This run uses the IHP SG13G2 PDK with a modified .lib file. The gates' delay, capacitance and power values were changed, so the results differ from those of the original IHP SG13G2. The other PDK files (.lef, .gds, wire RC) are unchanged.

===== src/rtl/probe_byte_sequencer_pkg.sv =====
// Shared types and constants for the probe byte sequencer.
// PROBE_SYNC_BYTE_EN adds the sync-byte prefix to every frame.
package probe_seq_pkg;

    typedef enum logic [2:0] {
        IDLE,
        SEND,
        WAIT_ACK,
        WAIT_DONE,
        FINISH
    } seq_state_t;

    localparam logic [7:0] SYNC_BYTE = 8'hA5;

    function automatic int unsigned frame_len(input int unsigned num_bytes);
`ifdef PROBE_SYNC_BYTE_EN
        return num_bytes + 1;
`else
        return num_bytes;
`endif
    endfunction

endpackage


===== src/rtl/probe_byte_sequencer_if.sv =====
// UART transmit handshake between the probe sequencer (master) and the uart (slave).
interface probe_byte_sequencer_if;

    logic       transmit;
    logic [7:0] tx_byte;
    logic       is_transmitting;

    modport master (
        output transmit,
        output tx_byte,
        input  is_transmitting
    );

    modport slave (
        input  transmit,
        input  tx_byte,
        output is_transmitting
    );

endinterface


===== src/rtl/probe_byte_sequencer_ack_timer.sv =====
// Saturating acknowledge timer; expired holds once the count reaches ACK_TIMEOUT-1.
module probe_ack_timer #(
    parameter int unsigned ACK_TIMEOUT = 64
) (
    input  logic iCE_CLK,
    input  logic rst,
    input  logic clear,
    input  logic enable,
    output logic expired
);

    localparam int unsigned CW = (ACK_TIMEOUT > 1) ? $clog2(ACK_TIMEOUT) : 1;
    localparam logic [CW-1:0] LAST = CW'(ACK_TIMEOUT - 1);

    logic [CW-1:0] count;

    always_ff @(posedge iCE_CLK or posedge rst) begin
        if (rst) begin
            count <= '0;
        end else if (clear) begin
            count <= '0;
        end else if (enable && (count != LAST)) begin
            count <= count + 1'b1;
        end
    end

    assign expired = (count == LAST);

endmodule


===== src/rtl/probe_byte_sequencer.sv =====
// Latches a probe word on capture and streams it LSB byte first to the uart,
// one byte in flight at a time. PROBE_SYNC_BYTE_EN prefixes each frame with SYNC_BYTE.
module probe_byte_sequencer
    import probe_seq_pkg::*;
#(
    parameter int unsigned NUM_BYTES   = 4,
    parameter int unsigned ACK_TIMEOUT = 64
) (
    input  logic                   iCE_CLK,
    input  logic                   rst,
    input  logic                   capture,
    input  logic [8*NUM_BYTES-1:0] probe_data,
    probe_byte_sequencer_if.master uart,
    output logic                   busy,
    output logic                   done,
    output logic                   dropped,
    output logic                   ack_error
);

    localparam int unsigned IDX_W = $clog2(NUM_BYTES + 1);

    seq_state_t             state, state_next;
    logic [8*NUM_BYTES-1:0] shadow;
    logic [IDX_W-1:0]       idx;
    logic                   transmit_r;
    logic [7:0]             tx_byte_r;
    logic [7:0]             cur_byte;
    logic [7:0]             send_byte;
    logic                   last_byte;
    logic                   sync_pending;
    logic                   load, inc, sync_clr;
    logic                   tmr_clr, tmr_en, tmr_expired, set_err;

    probe_ack_timer #(
        .ACK_TIMEOUT (ACK_TIMEOUT)
    ) u_ack_timer (
        .iCE_CLK (iCE_CLK),
        .rst     (rst),
        .clear   (tmr_clr),
        .enable  (tmr_en),
        .expired (tmr_expired)
    );

    always_comb begin
        cur_byte = '0;
        for (int unsigned k = 0; k < NUM_BYTES; k++) begin
            if (idx == IDX_W'(k)) cur_byte = shadow[8*k +: 8];
        end
    end

    assign send_byte = sync_pending ? SYNC_BYTE : cur_byte;
    assign last_byte = (idx == IDX_W'(NUM_BYTES - 1));

    always_ff @(posedge iCE_CLK or posedge rst) begin
        if (rst) state <= IDLE;
        else     state <= state_next;
    end

    always_comb begin
        state_next = state;
        load       = 1'b0;
        inc        = 1'b0;
        sync_clr   = 1'b0;
        tmr_clr    = 1'b0;
        tmr_en     = 1'b0;
        set_err    = 1'b0;
        case (state)
            IDLE: begin
                if (capture) begin
                    load       = 1'b1;
                    state_next = SEND;
                end
            end
            SEND: begin
                tmr_clr    = 1'b1;
                state_next = WAIT_ACK;
            end
            WAIT_ACK: begin
                tmr_en = 1'b1;
                if (uart.is_transmitting) begin
                    state_next = WAIT_DONE;
                end else if (tmr_expired) begin
                    set_err    = 1'b1;
                    state_next = WAIT_DONE;
                end
            end
            WAIT_DONE: begin
                if (!uart.is_transmitting) begin
                    if (sync_pending) begin
                        sync_clr   = 1'b1;
                        state_next = SEND;
                    end else if (last_byte) begin
                        state_next = FINISH;
                    end else begin
                        inc        = 1'b1;
                        state_next = SEND;
                    end
                end
            end
            FINISH:  state_next = IDLE;
            default: state_next = IDLE;
        endcase
    end

    // transmit/tx_byte are registered out of SEND, giving the capture-to-transmit latency of two cycles
    always_ff @(posedge iCE_CLK or posedge rst) begin
        if (rst) begin
            shadow     <= '0;
            idx        <= '0;
            ack_error  <= 1'b0;
            transmit_r <= 1'b0;
            tx_byte_r  <= '0;
        end else begin
            transmit_r <= (state == SEND);
            if (state == SEND) tx_byte_r <= send_byte;
            if (load) begin
                shadow    <= probe_data;
                idx       <= '0;
                ack_error <= 1'b0;
            end else begin
                if (inc)     idx       <= idx + 1'b1;
                if (set_err) ack_error <= 1'b1;
            end
        end
    end

`ifdef PROBE_SYNC_BYTE_EN
    always_ff @(posedge iCE_CLK or posedge rst) begin
        if (rst)           sync_pending <= 1'b0;
        else if (load)     sync_pending <= 1'b1;
        else if (sync_clr) sync_pending <= 1'b0;
    end
`else
    assign sync_pending = 1'b0;
`endif

    assign uart.transmit = transmit_r;
    assign uart.tx_byte  = tx_byte_r;
    assign busy          = (state == SEND) || (state == WAIT_ACK) || (state == WAIT_DONE);
    assign done          = (state == FINISH);
    assign dropped       = capture && (state != IDLE);

endmodule


===== src/flat_wrapper.sv =====
// flat-port wrapper written by rule: the top's interface ports become plain ports
module probe_byte_sequencer_flat import probe_seq_pkg::*;
#(
    parameter int unsigned NUM_BYTES   = 4,
    parameter int unsigned ACK_TIMEOUT = 64
)
  (iCE_CLK, rst, capture, probe_data, busy, done, dropped, ack_error, uart_transmit, uart_tx_byte, uart_is_transmitting);
  probe_byte_sequencer_if uart_i ();
  input  logic iCE_CLK;
  input  logic rst;
  input  logic capture;
  input  logic [8*NUM_BYTES-1:0] probe_data;
  output logic busy;
  output logic done;
  output logic dropped;
  output logic ack_error;
  output wire logic [$bits(uart_i.transmit)-1:0] uart_transmit;
  output wire logic [$bits(uart_i.tx_byte)-1:0] uart_tx_byte;
  input wire logic [$bits(uart_i.is_transmitting)-1:0] uart_is_transmitting;
  assign uart_transmit = uart_i.transmit;
  assign uart_tx_byte = uart_i.tx_byte;
  assign uart_i.is_transmitting = uart_is_transmitting;
  probe_byte_sequencer #(.NUM_BYTES(NUM_BYTES), .ACK_TIMEOUT(ACK_TIMEOUT)) u_core (.iCE_CLK(iCE_CLK), .rst(rst), .capture(capture), .probe_data(probe_data), .uart(uart_i), .busy(busy), .done(done), .dropped(dropped), .ack_error(ack_error));
endmodule

===== config.mk =====
export PLATFORM = ihp-sg13g2
export DESIGN_NAME = probe_byte_sequencer_flat
export DESIGN_NICKNAME = d
export VERILOG_FILES = /design/src/rtl/probe_byte_sequencer_pkg.sv /design/src/rtl/probe_byte_sequencer_if.sv /design/src/rtl/probe_byte_sequencer_ack_timer.sv /design/src/rtl/probe_byte_sequencer.sv /design/src/flat_wrapper.sv
export SDC_FILE = /design/constraint.sdc
export NUM_CORES = 1
export LEC_CHECK = 0
export BUFFER_PORTS_ARGS = -buffer_cell sg13g2_buf_2
export CORE_MARGIN = 24
export CORE_UTILIZATION = 30
export CTS_CLUSTER_SIZE = 7
export DETAILED_ROUTE_END_ITERATION = 8
export LIB_FILES = /design/modified/sg13g2_stdcell_typ_1p20V_25C.lib
export SLEW_MARGIN = 10
export SYNTH_ARGS = -nofsm -noshare
export SYNTH_HDL_FRONTEND = slang
export SYNTH_SLANG_ARGS = --single-unit

===== constraint.sdc =====
create_clock -name iCE_CLK -period 1.3 [get_ports iCE_CLK]
set_input_delay 0.065 -clock iCE_CLK [delete_from_list [all_inputs] [get_ports iCE_CLK]]
set_output_delay 0.065 -clock iCE_CLK [all_outputs]
set_load 0.01 [all_outputs]

===== ihp-sg13g2_excerpts/config.mk =====
# Excerpt of ihp-sg13g2/config.mk
# A value set with ?= is a default, which the design's own settings replace.
export DONT_USE_CELLS += \
sg13g2_lgcp_1 \
sg13g2_sighold \
sg13g2_slgcp_1 \
sg13g2_dfrbp_2
export IO_PLACER_V ?= Metal2
export IO_PLACER_H ?= Metal3
export MIN_ROUTING_LAYER    ?= Metal2
export MAX_ROUTING_LAYER    ?= Metal5

===== ihp-sg13g2_excerpts/tech.lef =====
# Excerpt of ihp-sg13g2/lef/sg13g2_tech.lef
LAYER Metal2
  TYPE ROUTING ;
  DIRECTION VERTICAL ;
  PITCH 0.48 ;
  WIDTH 0.20 ;
END Metal2
LAYER Metal3
  TYPE ROUTING ;
  DIRECTION HORIZONTAL ;
  PITCH 0.42 ;
  WIDTH 0.20 ;
END Metal3
LAYER Metal4
  TYPE ROUTING ;
  DIRECTION VERTICAL ;
  PITCH 0.48 ;
  WIDTH 0.20 ;
END Metal4
LAYER Metal5
  TYPE ROUTING ;
  DIRECTION HORIZONTAL ;
  PITCH 0.42 ;
  WIDTH 0.20 ;
END Metal5
# Excerpt of ihp-sg13g2/lef/sg13g2_stdcell.lef
SITE CoreSite
  CLASS CORE ;
  SIZE 0.48 BY 3.78 ;
END CoreSite

===== ihp-sg13g2_excerpts/setRC.tcl =====
# Excerpt of ihp-sg13g2/setRC.tcl
# Resistance in kohm and capacitance in pF, per um of wire. Final timing uses extracted values instead.
set_layer_rc -layer Metal2 -resistance 2.53519E-03 -capacitance 1.69121E-04
set_layer_rc -layer Metal3 -resistance 1.54329E-03 -capacitance 1.82832E-04
set_layer_rc -layer Metal4 -resistance 6.31424E-04 -capacitance 1.66454E-04
set_layer_rc -layer Metal5 -resistance 6.84051E-04 -capacitance 8.57431E-05
set_wire_rc -signal -resistance 2.07259E-03 -capacitance 1.73072E-04
set_wire_rc -clock -resistance 2.48603E-03 -capacitance 1.44812E-04

===== ihp-sg13g2_excerpts/modified/cells.lib =====
/* Modified .lib (not the original IHP SG13G2 values) */
/* Excerpt of the modified library that the flow read. Cells: for some kinds of gate, the type with
   the most total area after synthesis of run 1. Some cells of the worst setup path after synthesis
   of run 1 are included. Delay tables are given for some arcs of that path, cut to the rows and
   columns near its slews and loads. Where several tables fit an arc's edges, the slowest sets its
   delay; tables that set no delay on this path are left out. Further tables are examples, with
   their first few index points only. Other cells, attributes and tables are omitted. */
/* /design/modified/sg13g2_stdcell_typ_1p20V_25C.lib (modified) */
library (sg13g2_stdcell_typ_1p20V_25C) {
  delay_model : table_lookup;
  capacitive_load_unit (1,pf);
  leakage_power_unit : "1pW";
  time_unit : "1ns";
  voltage_unit : "1V";
  nom_voltage : 1.2;
  power_lut_template (POWER_7x7ds1) {
    variable_1 : input_transition_time;
    variable_2 : total_output_net_capacitance;
  }
  lu_table_template (TIMING_DELAY_7x7ds1) {
    variable_1 : input_net_transition;
    variable_2 : total_output_net_capacitance;
  }
  power_lut_template (passive_POWER_7x1ds1) {
    variable_1 : input_transition_time;
  }
  cell (sg13g2_a21oi_1) {
    area : 9.072;
    cell_leakage_power : 133.938;
    pin (Y) {
      direction : "output";
      function : "!((A1*A2)+B1)";
      timing () {
        related_pin : "A1";
        timing_sense : negative_unate;
        timing_type : combinational;
        cell_rise (TIMING_DELAY_7x7ds1) {
          index_1 ("0.0186, 0.0966, 0.174");
          index_2 ("0.001, 0.0234");
          values ( \
            "0.0623906, 0.237675", \
            "0.0966216, 0.280845", \
            "0.11536, 0.317141" \
          );
        }
      }
    }
    pin (A1) {
      direction : "input";
      capacitance : 0.00385782;
    }
    pin (A2) {
      direction : "input";
      capacitance : 0.00390335;
    }
    pin (B1) {
      direction : "input";
      capacitance : 0.00368421;
    }
  }
  cell (sg13g2_and2_1) {
    area : 9.072;
    cell_leakage_power : 210.543;
    pin (X) {
      direction : "output";
      function : "(A*B)";
      timing () {
        related_pin : "A";
        timing_sense : positive_unate;
        timing_type : combinational;
        cell_rise (TIMING_DELAY_7x7ds1) {
          index_1 ("0.0186, 0.0966, 0.174");
          index_2 ("0.001, 0.0234, 0.039");
          values ( \
            "0.0954684, 0.194518, 0.25745", \
            "0.141822, 0.242273, 0.305096", \
            "0.17224, 0.273881, 0.337029" \
          );
        }
      }
    }
    pin (A) {
      direction : "input";
      capacitance : 0.00310192;
    }
    pin (B) {
      direction : "input";
      capacitance : 0.00309407;
    }
  }
  cell (sg13g2_buf_16) {
    area : 45.36;
    cell_leakage_power : 3214.1;
    pin (X) {
      direction : "output";
      function : "A";
      timing () {
        related_pin : "A";
        timing_sense : positive_unate;
        timing_type : combinational;
        cell_fall (TIMING_DELAY_7x7ds1) {
          index_1 ("0.0186, 0.0966");
          index_2 ("0.001, 0.3744");
          values ( \
            "0.0757475, 0.155472", \
            "0.120188, 0.201466" \
          );
        }
      }
      internal_power () {
        related_pin : "A";
        rise_power (POWER_7x7ds1) {
          index_1 ("0.0186, 0.0966, 0.174");
          index_2 ("0.001, 0.3744");
          values ( \
            "0.115731, 0.128789", \
            "0.113911, 0.122975", \
            "0.115765, 0.120989" \
          );
        }
      }
    }
    pin (A) {
      direction : "input";
      capacitance : 0.0209714;
    }
  }
  cell (sg13g2_buf_4) {
    area : 14.5152;
    pin (X) {
      direction : "output";
      function : "A";
      timing () {
        related_pin : "A";
        timing_sense : positive_unate;
        timing_type : combinational;
        cell_fall (TIMING_DELAY_7x7ds1) {
          index_1 ("0.0186, 0.0966");
          index_2 ("0.001, 0.0936");
          values ( \
            "0.0749335, 0.151975", \
            "0.119814, 0.198066" \
          );
        }
      }
    }
    pin (A) {
      direction : "input";
      capacitance : 0.00455364;
    }
  }
  cell (sg13g2_buf_8) {
    area : 23.5872;
    pin (X) {
      direction : "output";
      function : "A";
      timing () {
        related_pin : "A";
        timing_sense : positive_unate;
        timing_type : combinational;
        cell_fall (TIMING_DELAY_7x7ds1) {
          index_1 ("0.0186, 0.0966, 0.174");
          index_2 ("0.001, 0.1872, 0.312");
          values ( \
            "0.075649, 0.154301, 0.197162", \
            "0.120238, 0.200341, 0.243275", \
            "0.149924, 0.232625, 0.275576" \
          );
        }
      }
    }
    pin (A) {
      direction : "input";
      capacitance : 0.0105359;
    }
  }
  cell (sg13g2_dfrbpq_1) {
    area : 48.9888;
    cell_leakage_power : 801.51;
    pin (Q) {
      direction : "output";
      function : "IQ";
      timing () {
        related_pin : "CLK";
        timing_sense : non_unate;
        timing_type : rising_edge;
        cell_fall (TIMING_DELAY_7x7ds1) {
          index_1 ("0.0186, 0.0966");
          index_2 ("0.001, 0.0234");
          values ( \
            "0.121885, 0.165203", \
            "0.151596, 0.195014" \
          );
        }
      }
    }
    pin (CLK) {
      direction : "input";
      capacitance : 0.00276968;
      internal_power () {
        rise_power (passive_POWER_7x1ds1) {
          index_1 ("0.0186, 0.0966");
          values ( \
            "0.0148027, 0.0142851" \
          );
        }
      }
    }
    pin (D) {
      direction : "input";
      capacitance : 0.00141962;
    }
    pin (RESET_B) {
      direction : "input";
      capacitance : 0.00508666;
    }
    ff (IQ,IQN) {
      clear : "RESET_B'";
      clocked_on : "CLK";
      next_state : "D";
    }
  }
  cell (sg13g2_inv_1) {
    area : 5.4432;
    cell_leakage_power : 105.845;
    pin (Y) {
      direction : "output";
      function : "!(A)";
      timing () {
        related_pin : "A";
        timing_sense : negative_unate;
        timing_type : combinational;
        cell_rise (TIMING_DELAY_7x7ds1) {
          index_1 ("0.0186, 0.0966");
          index_2 ("0.001, 0.0234");
          values ( \
            "0.0195365, 0.0806521", \
            "0.0378417, 0.12101" \
          );
        }
      }
    }
    pin (A) {
      direction : "input";
      capacitance : 0.00301082;
    }
  }
  cell (sg13g2_mux2_1) {
    area : 18.144;
    cell_leakage_power : 497.605;
    pin (X) {
      direction : "output";
      function : "(!S*A0)+(S*A1)";
      timing () {
        related_pin : "S";
        timing_sense : negative_unate;
        timing_type : combinational;
        when : "(A0 * !A1)";
        cell_rise (TIMING_DELAY_7x7ds1) {
          index_1 ("0.0186, 0.0966, 0.174");
          index_2 ("0.001, 0.0234, 0.039");
          values ( \
            "0.156009, 0.249485, 0.308457", \
            "0.200965, 0.294582, 0.353573", \
            "0.228924, 0.322506, 0.38139" \
          );
        }
      }
      internal_power () {
        related_pin : "S";
        rise_power (POWER_7x7ds1) {
          index_1 ("0.0186, 0.0966, 0.174");
          index_2 ("0.001, 0.0234");
          values ( \
            "0.0116183, 0.0121054", \
            "0.0115014, 0.0119638", \
            "0.0114614, 0.0118333" \
          );
        }
      }
    }
    pin (A0) {
      direction : "input";
      capacitance : 0.00369813;
    }
    pin (A1) {
      direction : "input";
      capacitance : 0.00383653;
    }
    pin (S) {
      direction : "input";
      capacitance : 0.00671691;
    }
  }
  cell (sg13g2_nand2_1) {
    area : 7.2576;
    cell_leakage_power : 119.431;
    pin (Y) {
      direction : "output";
      function : "!(A*B)";
    }
    pin (A) {
      direction : "input";
      capacitance : 0.00334768;
    }
    pin (B) {
      direction : "input";
      capacitance : 0.00345462;
    }
  }
  cell (sg13g2_nand3_1) {
    area : 9.072;
    pin (Y) {
      direction : "output";
      function : "!(A*B*C)";
      timing () {
        related_pin : "C";
        timing_sense : negative_unate;
        timing_type : combinational;
        cell_fall (TIMING_DELAY_7x7ds1) {
          index_1 ("0.0966, 0.174");
          index_2 ("0.001, 0.0234, 0.039");
          values ( \
            "0.0845508, 0.228238, 0.323535", \
            "0.101887, 0.255187, 0.351739" \
          );
        }
      }
    }
    pin (A) {
      direction : "input";
      capacitance : 0.00334053;
    }
    pin (B) {
      direction : "input";
      capacitance : 0.00349101;
    }
    pin (C) {
      direction : "input";
      capacitance : 0.00345584;
    }
  }
  cell (sg13g2_nor2_1) {
    area : 7.2576;
    cell_leakage_power : 169.164;
    pin (Y) {
      direction : "output";
      function : "!(A+B)";
    }
    pin (A) {
      direction : "input";
      capacitance : 0.00361841;
    }
    pin (B) {
      direction : "input";
      capacitance : 0.00347368;
    }
  }
  cell (sg13g2_nor2_2) {
    area : 10.8864;
    pin (Y) {
      direction : "output";
      function : "!(A+B)";
      timing () {
        related_pin : "B";
        timing_sense : negative_unate;
        timing_type : combinational;
        cell_rise (TIMING_DELAY_7x7ds1) {
          index_1 ("0.0186, 0.0966");
          index_2 ("0.001, 0.0234");
          values ( \
            "0.0406898, 0.130106", \
            "0.0675762, 0.174547" \
          );
        }
      }
    }
    pin (A) {
      direction : "input";
      capacitance : 0.00690595;
    }
    pin (B) {
      direction : "input";
      capacitance : 0.00666914;
    }
  }
  cell (sg13g2_o21ai_1) {
    area : 9.072;
    cell_leakage_power : 274.809;
    pin (Y) {
      direction : "output";
      function : "!((A1+A2)*B1)";
      timing () {
        related_pin : "A1";
        timing_sense : negative_unate;
        timing_type : combinational;
        cell_rise (TIMING_DELAY_7x7ds1) {
          index_1 ("0.0186, 0.0966");
          index_2 ("0.001, 0.0234");
          values ( \
            "0.062831, 0.210209", \
            "0.0896274, 0.24067" \
          );
        }
      }
    }
    pin (A1) {
      direction : "input";
      capacitance : 0.00387728;
    }
    pin (A2) {
      direction : "input";
      capacitance : 0.00384169;
    }
    pin (B1) {
      direction : "input";
      capacitance : 0.00369107;
    }
  }
  cell (sg13g2_or4_1) {
    area : 14.5152;
    cell_leakage_power : 176.235;
    pin (X) {
      direction : "output";
      function : "(A+B+C+D)";
      timing () {
        related_pin : "A";
        timing_sense : positive_unate;
        timing_type : combinational;
        cell_rise (TIMING_DELAY_7x7ds1) {
          index_1 ("0.0186, 0.0966");
          index_2 ("0.001, 0.0234");
          values ( \
            "0.101325, 0.205787", \
            "0.165945, 0.270177" \
          );
        }
      }
    }
    pin (A) {
      direction : "input";
      capacitance : 0.00284664;
    }
    pin (B) {
      direction : "input";
      capacitance : 0.00274687;
    }
    pin (C) {
      direction : "input";
      capacitance : 0.00271083;
    }
    pin (D) {
      direction : "input";
      capacitance : 0.00262052;
    }
  }
}

(results with the modified .lib)
==> After elaboration in Yosys (flattened, before gate mapping) <==
Cells that the tools add are included.
W data, S select, Z words.
{ "op_classes": {"addsub": 2, "multipliers": 0, "div": 0, "magnitude_cmp": 0, "n_eq_ne": 12, "n_shift": 0, "n_mux": 26, "bitwise": 0, "reduce_logical": 11} }
{ "ops": {"columns": ["cell", "n"], "rows": [
  ["$mux W8", 4],
  ["$mux W3", 7],
  ["$eq A3 B2 Y1 const B", 4],
  ["$mux W1", 12],
  ["$mux W6", 2],
  ["$pmux W3 S4", 1],
  ["$add A6 B1 Y6 const B", 1],
  ["$eq A3 B1 Y1 const B", 2],
  ["$eq A6 B6 Y1 const B", 1],
  ["$logic_not A3 Y1", 2],
  ["$ne A6 B6 Y1 const B", 1],
  ["$reduce_bool A2 Y1", 3],
  ["$ne A2 B2 Y1 const B", 2],
  ["$add A3 B1 Y3 const B", 1],
  ["$eq A3 B3 Y1 const B", 1],
  ["$ne A3 B2 Y1 const B", 1],
  ["$reduce_and A3 Y1", 1],
  ["$reduce_bool A3 Y1", 1],
  ["$logic_and A1 B1 Y1", 2],
  ["$logic_or A1 B1 Y1", 2]
]} }
{ "totals": {"regBits": 54, "latch_bits": 0, "ramBits": 0, "mem_bits_ro": 0, "in_bits": 36, "out_inout_bits": 13, "word_cells": 58, "memories": 0} }

==> Logic depth before layout (Yosys ltp) <==
Gate-level depths: netlist of run 1.
{ "depth": {"ltp_word": 6, "ltp_mapped": 6, "mapped_depth_nobuf": 5} }

==> Hierarchy <==
A second synthesis of run 1 with hierarchy kept.
{ "unflattened": {"hier_cells": 192, "hier_area_um2": 4379.4} }
{ "modules_own_cells": {"columns": ["module", "instances", "cells_per_inst", "area_each_um2", "seq_area_each_um2"], "rows": [
  ["probe_byte_sequencer", 1, 160, 3840.6, 2351.5],
  ["probe_ack_timer", 1, 32, 538.9, 293.9]
]} }

==> Worst setup path after synthesis of run 1 <==
No wires, ideal clock.
{ "synth_path": {"path_type": "flip-flop to flip-flop", "from": "register u_core.state[0]", "to": "register u_core.shadow[24]", "setup_ps": 95, "t_arrival_ps": 907, "required_ps": 1205, "path_slack_ps": 297, "path_stages_with_launch": 7, "n_path_buf": 3, "synth_period_minus_slack_ps": 1003, "cell_sequence": "dfrbpq_1 -> buf_8 -> nor2_2 -> nand3_1 -> buf_4 -> buf_16 -> mux2_1"} }
{ "synth_via": {"elab_chain_cells": 2} }
{ "synth_lines": {"columns": ["element", "line_no", "text"], "rows": [
  ["start: declaration", "probe_byte_sequencer.sv:22", "seq_state_t state, state_next;"],
  ["start signal: assignment", "probe_byte_sequencer.sv:56", "else state <= state_next;"],
  ["$logic_not A3 Y1", "probe_byte_sequencer.sv:67", "case (state)"],
  ["$mux W1", "probe_byte_sequencer.sv:67", null],
  ["end signal: assignment", "probe_byte_sequencer.sv:117", "shadow <= probe_data;"],
  ["end: declaration", "probe_byte_sequencer.sv:23", "logic [8*NUM_BYTES-1:0] shadow;"]
]} }
Every way passes these cells.
A chain may end at the register's enable or synchronous reset.

==> Worst setup path after layout of run 1 <==
{ "layout_path": {"from": "register u_core.state[1]", "to": "register u_core.shadow[3]"} }
Same word-level chain as after synthesis.

==> Cells and area after synthesis of run 1, for the excerpt's cell types <==
{ "synth_cells_by_type": {"columns": ["lib_cell", "n", "area_um2"], "rows": [
  ["dfrbpq_1", 54, 2645.4],
  ["mux2_1", 32, 580.6],
  ["buf_16", 3, 136.1],
  ["o21ai_1", 15, 136.1],
  ["nand2_1", 13, 94.3],
  ["inv_1", 17, 92.5],
  ["a21oi_1", 7, 63.5],
  ["nor2_1", 7, 50.8],
  ["and2_1", 5, 45.4],
  ["nand3_1", 5, 45.4],
  ["buf_4", 3, 43.5],
  ["buf_8", 1, 23.6],
  ["or4_1", 1, 14.5],
  ["nor2_2", 1, 10.9],
  ["types not in the excerpt (13)", 29, 531.6],
  ["total", 193, 4514.2]
]} }

==> Cell delays on the worst setup path before layout of run 1 <==
No wires, ideal clock.
{ "synth_launch": {"path_type": "flip-flop to flip-flop", "launch_clk_at_ns": 0.0000} }
{ "synth_path_arcs": {"columns": ["lib_cell", "pins", "edge_in_out", "input_transition_ns", "load_cap_pF", "arc_delay_ns", "out_arrival_ns"], "rows": [
  ["dfrbpq_1", "CLK to Q", "rise to fall", 0.0000, 0.0104, 0.1329, 0.1329],
  ["buf_8", "A to X", "fall to fall", 0.0326, 0.0372, 0.0990, 0.2319],
  ["nor2_2", "B to Y", "fall to rise", 0.0358, 0.0143, 0.1019, 0.3338],
  ["nand3_1", "C to Y", "rise to fall", 0.1038, 0.0044, 0.1078, 0.4417],
  ["buf_4", "A to X", "fall to fall", 0.0682, 0.0781, 0.1682, 0.6099],
  ["buf_16", "A to X", "fall to fall", 0.0877, 0.0666, 0.1294, 0.7393],
  ["mux2_1", "S to X", "fall to rise", 0.0365, 0.0014, 0.1680, 0.9073]
]} }
{ "synth_capture": {"t_arrival_ns": 0.9073, "required_ns": 1.2045, "path_slack_ns": 0.2972} }

(results with the modified .lib)
==> impl_metrics.toml, run 1 <==
[run_status]
outcome = "finished, final reports clean"

[die]
initial_utilization = 0.315
rows = 31
die_w_microns = 171
coreArea_sq_um = 14300
taps = 0
die_h_microns = 171
die_area_sq_um = 29100
pin_count = 49

[critical_path]
start_kind = "register"
max_stage_delay_ps = 220
cp_slowest_cell = "mux2_1"
critPathRequiredTime_ps = 1500
crit_chain = "nor2_2 > nand3_1 > buf_1 > buf_2 > mux2_1"
path_class = "register to register"
cp.arrival_ps = 1400
rrSetupSlack_ps = 100
cp-end-kind = "register"
critPathMaxFanout = 7

[clock_tree]
cts_tree = "done"
clock_latency_ps = 300
cts_sinks = 54
cts_setup_buffers = 0
root_buffer = "buf_4"
clk_pin_slew_ps = 60
cts_made_buffers = 9
clk_path_buf_depth = 2
cts-htree-levels = 3

[routing]
wl_per_cell_microns = 26.7
wl_metal3_mm = 3.65
wl_metal4_microns = 5
antenna_left = 0
vias = 1709
drt-metal2-wl_mm = 4.37
wirelength_mm = 8.02
drcViolationCount = 0
drtPass1Iterations = 4
vias_per_cell = 5.68
first_iter_violations = 70

[layout]
nets = 337
utilization = 0.394
fill_cells = 868
layout_commonest_cell = "dfrbpq_1"
antenna_cells = 0
layout_common_cells = "dfrbpq_1 (54), buf_2 (53), mux2_1 (32), dlygate4sd3_1 (31), inv_1 (19)"
drive_gt1_frac = 0.233
area_growth_pct = 25.3

[timing]
maxSlewViolCount = 0
min_period_ps = 1200
setup_viol = 0
relSlewSlack = 0.838
drv_fanout = 0
fin_tns_setup_ps = 0
fmax_ghz = 0.835
hold_violations = 0
worst_pin_slew_ps = 407
fin_worst_skew_ps = 7.04
rsz0062_at_grt = "no"
finalCritPeriodShare = 0.922

[logic_synthesis]
seq_area_frac_synth = 0.586
synth_seq_cells = 54
synthesis.nets = 229
synth_cells = 193
syn_area_per_cell_sq_um = 23.4
yosys_warnings = 1
synth_cell_types = 27
syn_area_sq_um = 4510

[power_and_ir_drop]
max-vdd-ir-drop_uv = 9660
p_total_mw = 7.53
p_per_area_nw_per_um2 = 1330
p_leak_nw = 1260

[global_routing]
grt_pass1_vias = 1917
grt_overflow = 0
grt_usage = 0.0386
grt_start_max_net_pins = 9
grt_pass1_wl_mm = 12.5
antenna_found_initial = 0

[job]
drv_cap = 0

[place]
gp_routability_congestion = 0.508
io_buffers = 48
dpl.hpwl_mm = 6.41

[min_path]
hold_class = "input pin to register"
-- Yosys cell counts --
cell      count  area, sq um
a21oi_1       7         63.5
a221oi_1      2         29.0
and2_1        5         45.4
and3_1        1         12.7
and4_1        1         14.5
buf_1         1         7.26
buf_16        3          136
buf_2         1         9.07
buf_4         3         43.5
buf_8         1         23.6
dfrbpq_1     54         2650
inv_1        17         92.5
mux2_1       32          581
mux4_1        8          305
nand2_1      13         94.3
nand2b_1      2         18.1
nand3_1       5         45.4
nand3b_1      2         25.4
nand4_1       1         10.9
nor2_1        7         50.8
nor2_2        1         10.9
nor2b_1       3         27.2
nor2b_2       2         25.4
nor3_1        4         36.3
nor4_1        1         10.9
o21ai_1      15          136
or4_1         1         14.5
-- layer usage --
layer,GRT usage,share of wire
Metal2,0.0914,0.54
Metal3,0.0656,0.45
Metal4,0,0.00062
Metal5,0,0
-- cell families (layout without fill, tap and decap cells) --
group,after synthesis,after routing,synth area share
buf+inv,26,134,0.0691
flops,54,54,0.586
simple gates,49,49,0.0981
compound gates,24,24,0.0506
mux,40,40,0.196
-- where the power goes --
part / total [mW] / internal [mW] / switching [mW]
Clock: 0.752 / 0.407 / 0.344
Combinational: 2.07 / 1.38 / 0.698
Sequential: 4.71 / 4.34 / 0.363
-- flip-flops by register name, summed over array words and instances, names as in the netlist --
register / count
u_core.state: 3
u_core.uart.transmit: 1
u_core.ack_error: 1
u_core.uart.tx_byte: 8
u_core.u_ack_timer.count: 6
u_core.shadow: 32
u_core.idx: 3
-- what timing repair did --
action / 4_1_cts / 5_1_grt
hold buffers: 29 / 2
gates resized for setup: 0 / 2
endpoints found under the setup margin: 0 / 5
endpoints found under the hold margin: 29 / 2
-- worst paths after layout --
| path | startpoint | endpoint | cells after the start |
|---|---|---|---|
| worst max register to register | u_core.state[1] | u_core.shadow[3] | 5 |
| worst min register to register | u_core.uart.tx_byte[5] | u_core.uart.tx_byte[5] | 2 |
| max in group asynchronous | rst | u_core.shadow[21] | 4 |
| worst max-delay path | u_core.state[1] | u_core.shadow[3] | 5 |
| min in group asynchronous | rst | u_core.u_ack_timer.count[4] | 2 |
| worst min-delay path | probe_data[20] | u_core.shadow[20] | 2 |
-- final cells by class --
type	count	area, sq um	area share
Clock buffer	9	131	0.0231
Clock inverter	2	10.9	0.00192
Timing Repair Buffer	106	1220	0.216
Multi-Input combinational cell	113	1560	0.275
Inverter	17	92.5	0.0164
Sequential cell	54	2650	0.468
-- stage by stage --
step | hold WS (ps) | setup slack (ps) | instance area, sq um | cells
6_report | 10.3 | 102 | 5660 | 301
5_1_grt | 0.0315 | 15.4 | 5660 | 301
4_1_cts | 0.280 | 68.2 | 5620 | 299
3_5_place_dp | 238 | 86.8 | 5000 | 259
3_3_place_gp | 232 | 134 | 5000 | 259
2_1_floorplan | 197 | 208 | 4510 | 193
-- worst max-delay path, delay by kind of cell (launching register included) --
| family | cells | cell delay (ps) |
|---|---|---|
| buf+inv | 2 | 370 |
| flops | 1 | 190 |
| mux | 1 | 220 |
| simple gates | 2 | 330 |
No activity file was read; power rests on OpenSTA's default activity.
==> run 2, diff against run 1 <==
Settings changed: CORE_ASPECT_RATIO set to 1.4, MAX_ROUTING_LAYER set to Metal4.
(results with the modified .lib)
==> run 2 against run 1 <==
Against the previous run: utilization shrank 3.5 points; cell area shrank 8.3%; flip-flop and latch count unchanged; largest cell class unchanged.
==> impl_metrics.toml, run 2 (synthesis results as in run 1) <==
[run_status]
outcome = "finished, final reports clean"

[clock_tree]
cts_tree = "done"
clk_pin_slew_ps = 40
cts_sinks = 54
cts-htree-levels = 3
clock_latency_ps = 230
cts_made_buffers = 9
clk_path_buf_depth = 2
cts_setup_buffers = 0
cts_resized = 0
cts_hold_buf = 0
root_buffer = "buf_8"

[timing]
setup_ws_ps = 142
fin_tns_setup_ps = 0
maxSlewViolCount = 0
min_period_ps = 1160
finalCritPeriodShare = 0.891
relSlewSlack = 0.847
fmax_ghz = 0.864
fin_worst_skew_ps = 4.14
setup_viol = 0
hold_violations = 0
drv_fanout = 0
rsz0062_at_grt = "no"
worst_pin_slew_ps = 383

[critical_path]
rr_startpoint = "u_core.state[1]"
ff2ff_path_depth = 5
critPathMaxFanout = 8
rrSetupSlack_ps = 140
path_class = "register to register"
cp-end-kind = "register"
critPathRequiredTime_ps = 1440
cp.arrival_ps = 1290
timing.rr.end = "u_core.shadow[15]"
start_kind = "register"

[place]
dp_cells = 257
io_buffers = 48
gp_routability_congestion = 0.587
dpl.hpwl_mm = 6.28
place_ws_ps = 136

[die]
die_w_microns = 152
initial_utilization = 0.313
taps = 0
rows = 37
coreArea_sq_um = 14400
die_area_sq_um = 29300
pin_count = 49
die_h_microns = 193

[routing]
first_iter_violations = 85
vias_per_cell = 5.83
antenna_left = 0
drtPass1Iterations = 4
wl_per_cell_microns = 29.2
drcViolationCount = 0
wirelength_mm = 7.83
vias = 1562

[layout]
drive_gt1_frac = 0.254
fin_cells = 268
area_growth_pct = 14.8
largest_register = "u_core.shadow"
antenna_cells = 0
largest_reg_flops = 32
layout_common_cells = "dfrbpq_1 (54), buf_2 (53), mux2_1 (32), inv_1 (19), buf_1 (17)"
layout_commonest_cell = "dfrbpq_1"
fill_cells = 938
nets = 304

[global_routing]
grt_pass1_vias = 1723
antenna_found_initial = 0
grt_start_max_net_pins = 9
grt_pass1_wl_mm = 11.9
grt_overflow = 0
grt_usage = 0.0533

[min_path]
holdPathEnd = "u_core.shadow[13]"
min_path_cells = 2
hold_class = "input pin to register"
min_from = "probe_data[13]"

[power_and_ir_drop]
p_total_mw = 7.86
max-vdd-ir-drop_uv = 7900
p_per_area_nw_per_um2 = 1520
p_leak_nw = 1300

[job]
drv_cap = 0
[run 2: changes by cell type in the layout (fill, tap and decap cells not counted), sizes merged]
cell and change:
dlygate4sd3 -31, buf -2
[run 2: where the power goes]
| group | internal (mW) | switching [mW] | total (mW) |
|---|---|---|---|
| logic | 1.25 | 0.675 | 1.93 |
| registers | 4.36 | 0.361 | 4.72 |
| clock network | 0.806 | 0.401 | 1.21 |
| total | 6.42 | 1.44 | 7.86 |
[run 2: through the flow]
step	hold WS [ps]	utilization	cell area, sq um
2_1_floorplan	197	-	4510
3_3_place_gp	231	0.344	4960
3_5_place_dp	235	0.344	4960
4_1_cts	38.4	0.359	5180
5_1_grt	33.6	0.359	5180
6_report	56.6	0.359	5180
[run 2: how the worst max path moves through the flow]
| stage | start | to | slack (ps) | cells past startpoint |
|---|---|---|---|---|
| 3_5_place_dp | u_core.state[1] | u_core.shadow[15] | 140 | 5 |
| 4_1_cts | u_core.state[1] | u_core.shadow[15] | 120 | 5 |
| 6_report | u_core.state[1] | u_core.shadow[15] | 140 | 5 |
| 3_3_place_gp | u_core.state[1] | u_core.shadow[15] | 160 | 5 |
| 2_1_floorplan | rst | u_core.ack_error | 210 | 1 |
| 5_1_grt | u_core.u_ack_timer.count[4] | u_core.state[0] | 10 | 4 |
[run 2: area by class of cell]
cell class | instances | area, sq um | share of cell area
sequential | 54 | 2650 | 0.510
multi-input combinational | 113 | 1560 | 0.300
timing repair buffer | 73 | 666 | 0.128
clock buffer | 9 | 212 | 0.0410
inverter | 17 | 92.5 | 0.0179
clock inverter | 2 | 10.9 | 0.00210
[run 2: worst max-delay path: stages (launching register included)]
cell and delay, ps:
dfrbpq_1 190, nor2_2 140, nand3_1 160, buf_8 150, buf_2 190, mux2_1 230
[run 2: per-layer routing]
metal   wire (microns)  vias up  track usage
Metal5               0        -            -
Metal1               -      882            -
Metal2            4370      668       0.0990
Metal3            3360       12       0.0589
Metal4             103        0            0
==> run 3, diff against run 2 <==
Settings changed: CORE_UTILIZATION 30 to 55, PLACE_DENSITY set to 0.81.
(results with the modified .lib)
==> run 3 against run 2 <==
Against the previous run: via count grew 12%; critical path depth is the same; non-clock buffer count grew 34; critical endpoint is now u_core.shadow[25]; routed wire length grew 2.3%; global-route usage grew 3.0 points; largest cell class unchanged; register-to-register slack lost 60 ps.
==> impl_metrics.toml, run 3 (synthesis results as in run 1) <==
[run_status]
outcome = "finished, final reports clean"

[critical_path]
cp-end-kind = "register"
start_kind = "register"
cp.arrival_ps = 1420
critPathMaxFanout = 7
critPathRequiredTime_ps = 1500
path_class = "register to register"

[routing]
drt-metal2-wl_mm = 4.65
antenna_left = 0
wl_metal3_mm = 3.07
wirelength_mm = 8.01
vias_per_cell = 5.77
drcViolationCount = 0
wl_per_cell_microns = 26.5
wl_metal4_microns = 295
vias = 1742
drtPass1Iterations = 4
first_iter_violations = 107

[die]
pin_count = 49
rows = 27
die_w_microns = 125
die_area_sq_um = 19300
initial_utilization = 0.580
coreArea_sq_um = 7790
taps = 0
die_h_microns = 155

[global_routing]
grt_overflow = 0
grt_usage = 0.0828
grt_pass1_wl_mm = 12.6
grt_start_max_net_pins = 9
metal2_usage = 0.167
gr-usage-metal3 = 0.0817
antenna_found_initial = 0
busiest_layer = "Metal2"
metal4_usage = 0
grt_pass1_vias = 1902

[timing]
rsz0062_at_grt = "no"
finalCritPeriodShare = 0.936
drv_fanout = 0
worst_pin_slew_ps = 269
relSlewSlack = 0.893
hold_slack_ps = 33.1
fin_worst_skew_ps = 5.85
fmax_ghz = 0.822
maxSlewViolCount = 0
min_period_ps = 1220
setup_viol = 0
setup_ws_ps = 83.7
hold_violations = 0
fin_tns_setup_ps = 0

[layout]
fin_cells = 302
layout_common_cells = "dfrbpq_1 (54), buf_2 (53), mux2_1 (32), dlygate4sd3_1 (32), buf_1 (20)"
nets = 338
antenna_cells = 0
final_area_sq_um = 5630
largest_reg_flops = 32
multi_input_area_sq_um = 1570
area_growth_pct = 24.7
fill_cells = 324
utilization = 0.723
layout_commonest_cell = "dfrbpq_1"
drive_gt1_frac = 0.228
register_area_sq_um = 2650
largest_register = "u_core.shadow"

[clock_tree]
cts-htree-levels = 3
cts_sinks = 54
clk_path_buf_depth = 2
clk_pin_slew_ps = 60
clock_latency_ps = 300
root_buffer = "buf_4"
cts_made_buffers = 9
cts_tree = "done"

[power_and_ir_drop]
p_per_area_nw_per_um2 = 1330
max-vdd-ir-drop_uv = 20500
p_leak_nw = 377
p_total_mw = 7.49

[place]
io_buffers = 48
dpl-instance-area_sq_um = 4950
dpl.hpwl_mm = 6.02
dp_cells = 259
place_ws_ps = 120
gp_routability_congestion = 0.638

[min_path]
hold_class = "input pin to register"

[job]
drv_cap = 0
==> run 3: metal layers <==
layer	up-vias	share of wire
Metal4	0	0.037
Metal2	762	0.58
Metal3	39	0.38
Metal1	941	-
Metal5	-	0
==> run 3: final timing paths <==
| path | start | to | slack [ps] | depth (start not counted) |
|---|---|---|---|---|
| hold / removal | uart_is_transmitting | u_core.state[0] | 30 | 3 |
| hold reg to reg | u_core.uart.tx_byte[0] | u_core.uart.tx_byte[0] | 240 | 2 |
| setup reg to reg | u_core.state[1] | u_core.shadow[25] | 80 | 5 |
| setup / recovery | u_core.state[1] | u_core.shadow[25] | 80 | 5 |
| min in group asynchronous | rst | u_core.shadow[27] | 100 | 2 |
| max in group asynchronous | rst | u_core.shadow[31] | 760 | 4 |
==> run 3: layout make-up <==
type / count / area share
sequential: 54 / 0.470
multi-input combinational: 113 / 0.279
timing repair buffer: 107 / 0.209
clock buffer: 9 / 0.0232
inverter: 17 / 0.0164
clock inverter: 2 / 0.00193
==> run 3: report_power, final <==
| group | internal (mW) | switching (mW) |
|---|---|---|
| registers | 4.34 | 0.359 |
| logic | 1.32 | 0.717 |
| clock network | 0.407 | 0.344 |
==> run 3: what timing repair did <==
item | 4_1_cts | 5_1_grt
hold buffers | 30 | 2
gates resized for setup | 0 | 2
setup buffers | 0 | 0
endpoints found under the setup margin | 0 | 3
hold endpoints to repair | 30 | 2
==> run 3: worst max-delay path, cell delays in order (launching register included) <==
cell and delay [ps]:
dfrbpq_1 200, nor2_2 160, nand3_1 140, buf_4 150
buf_1 220, mux2_1 250
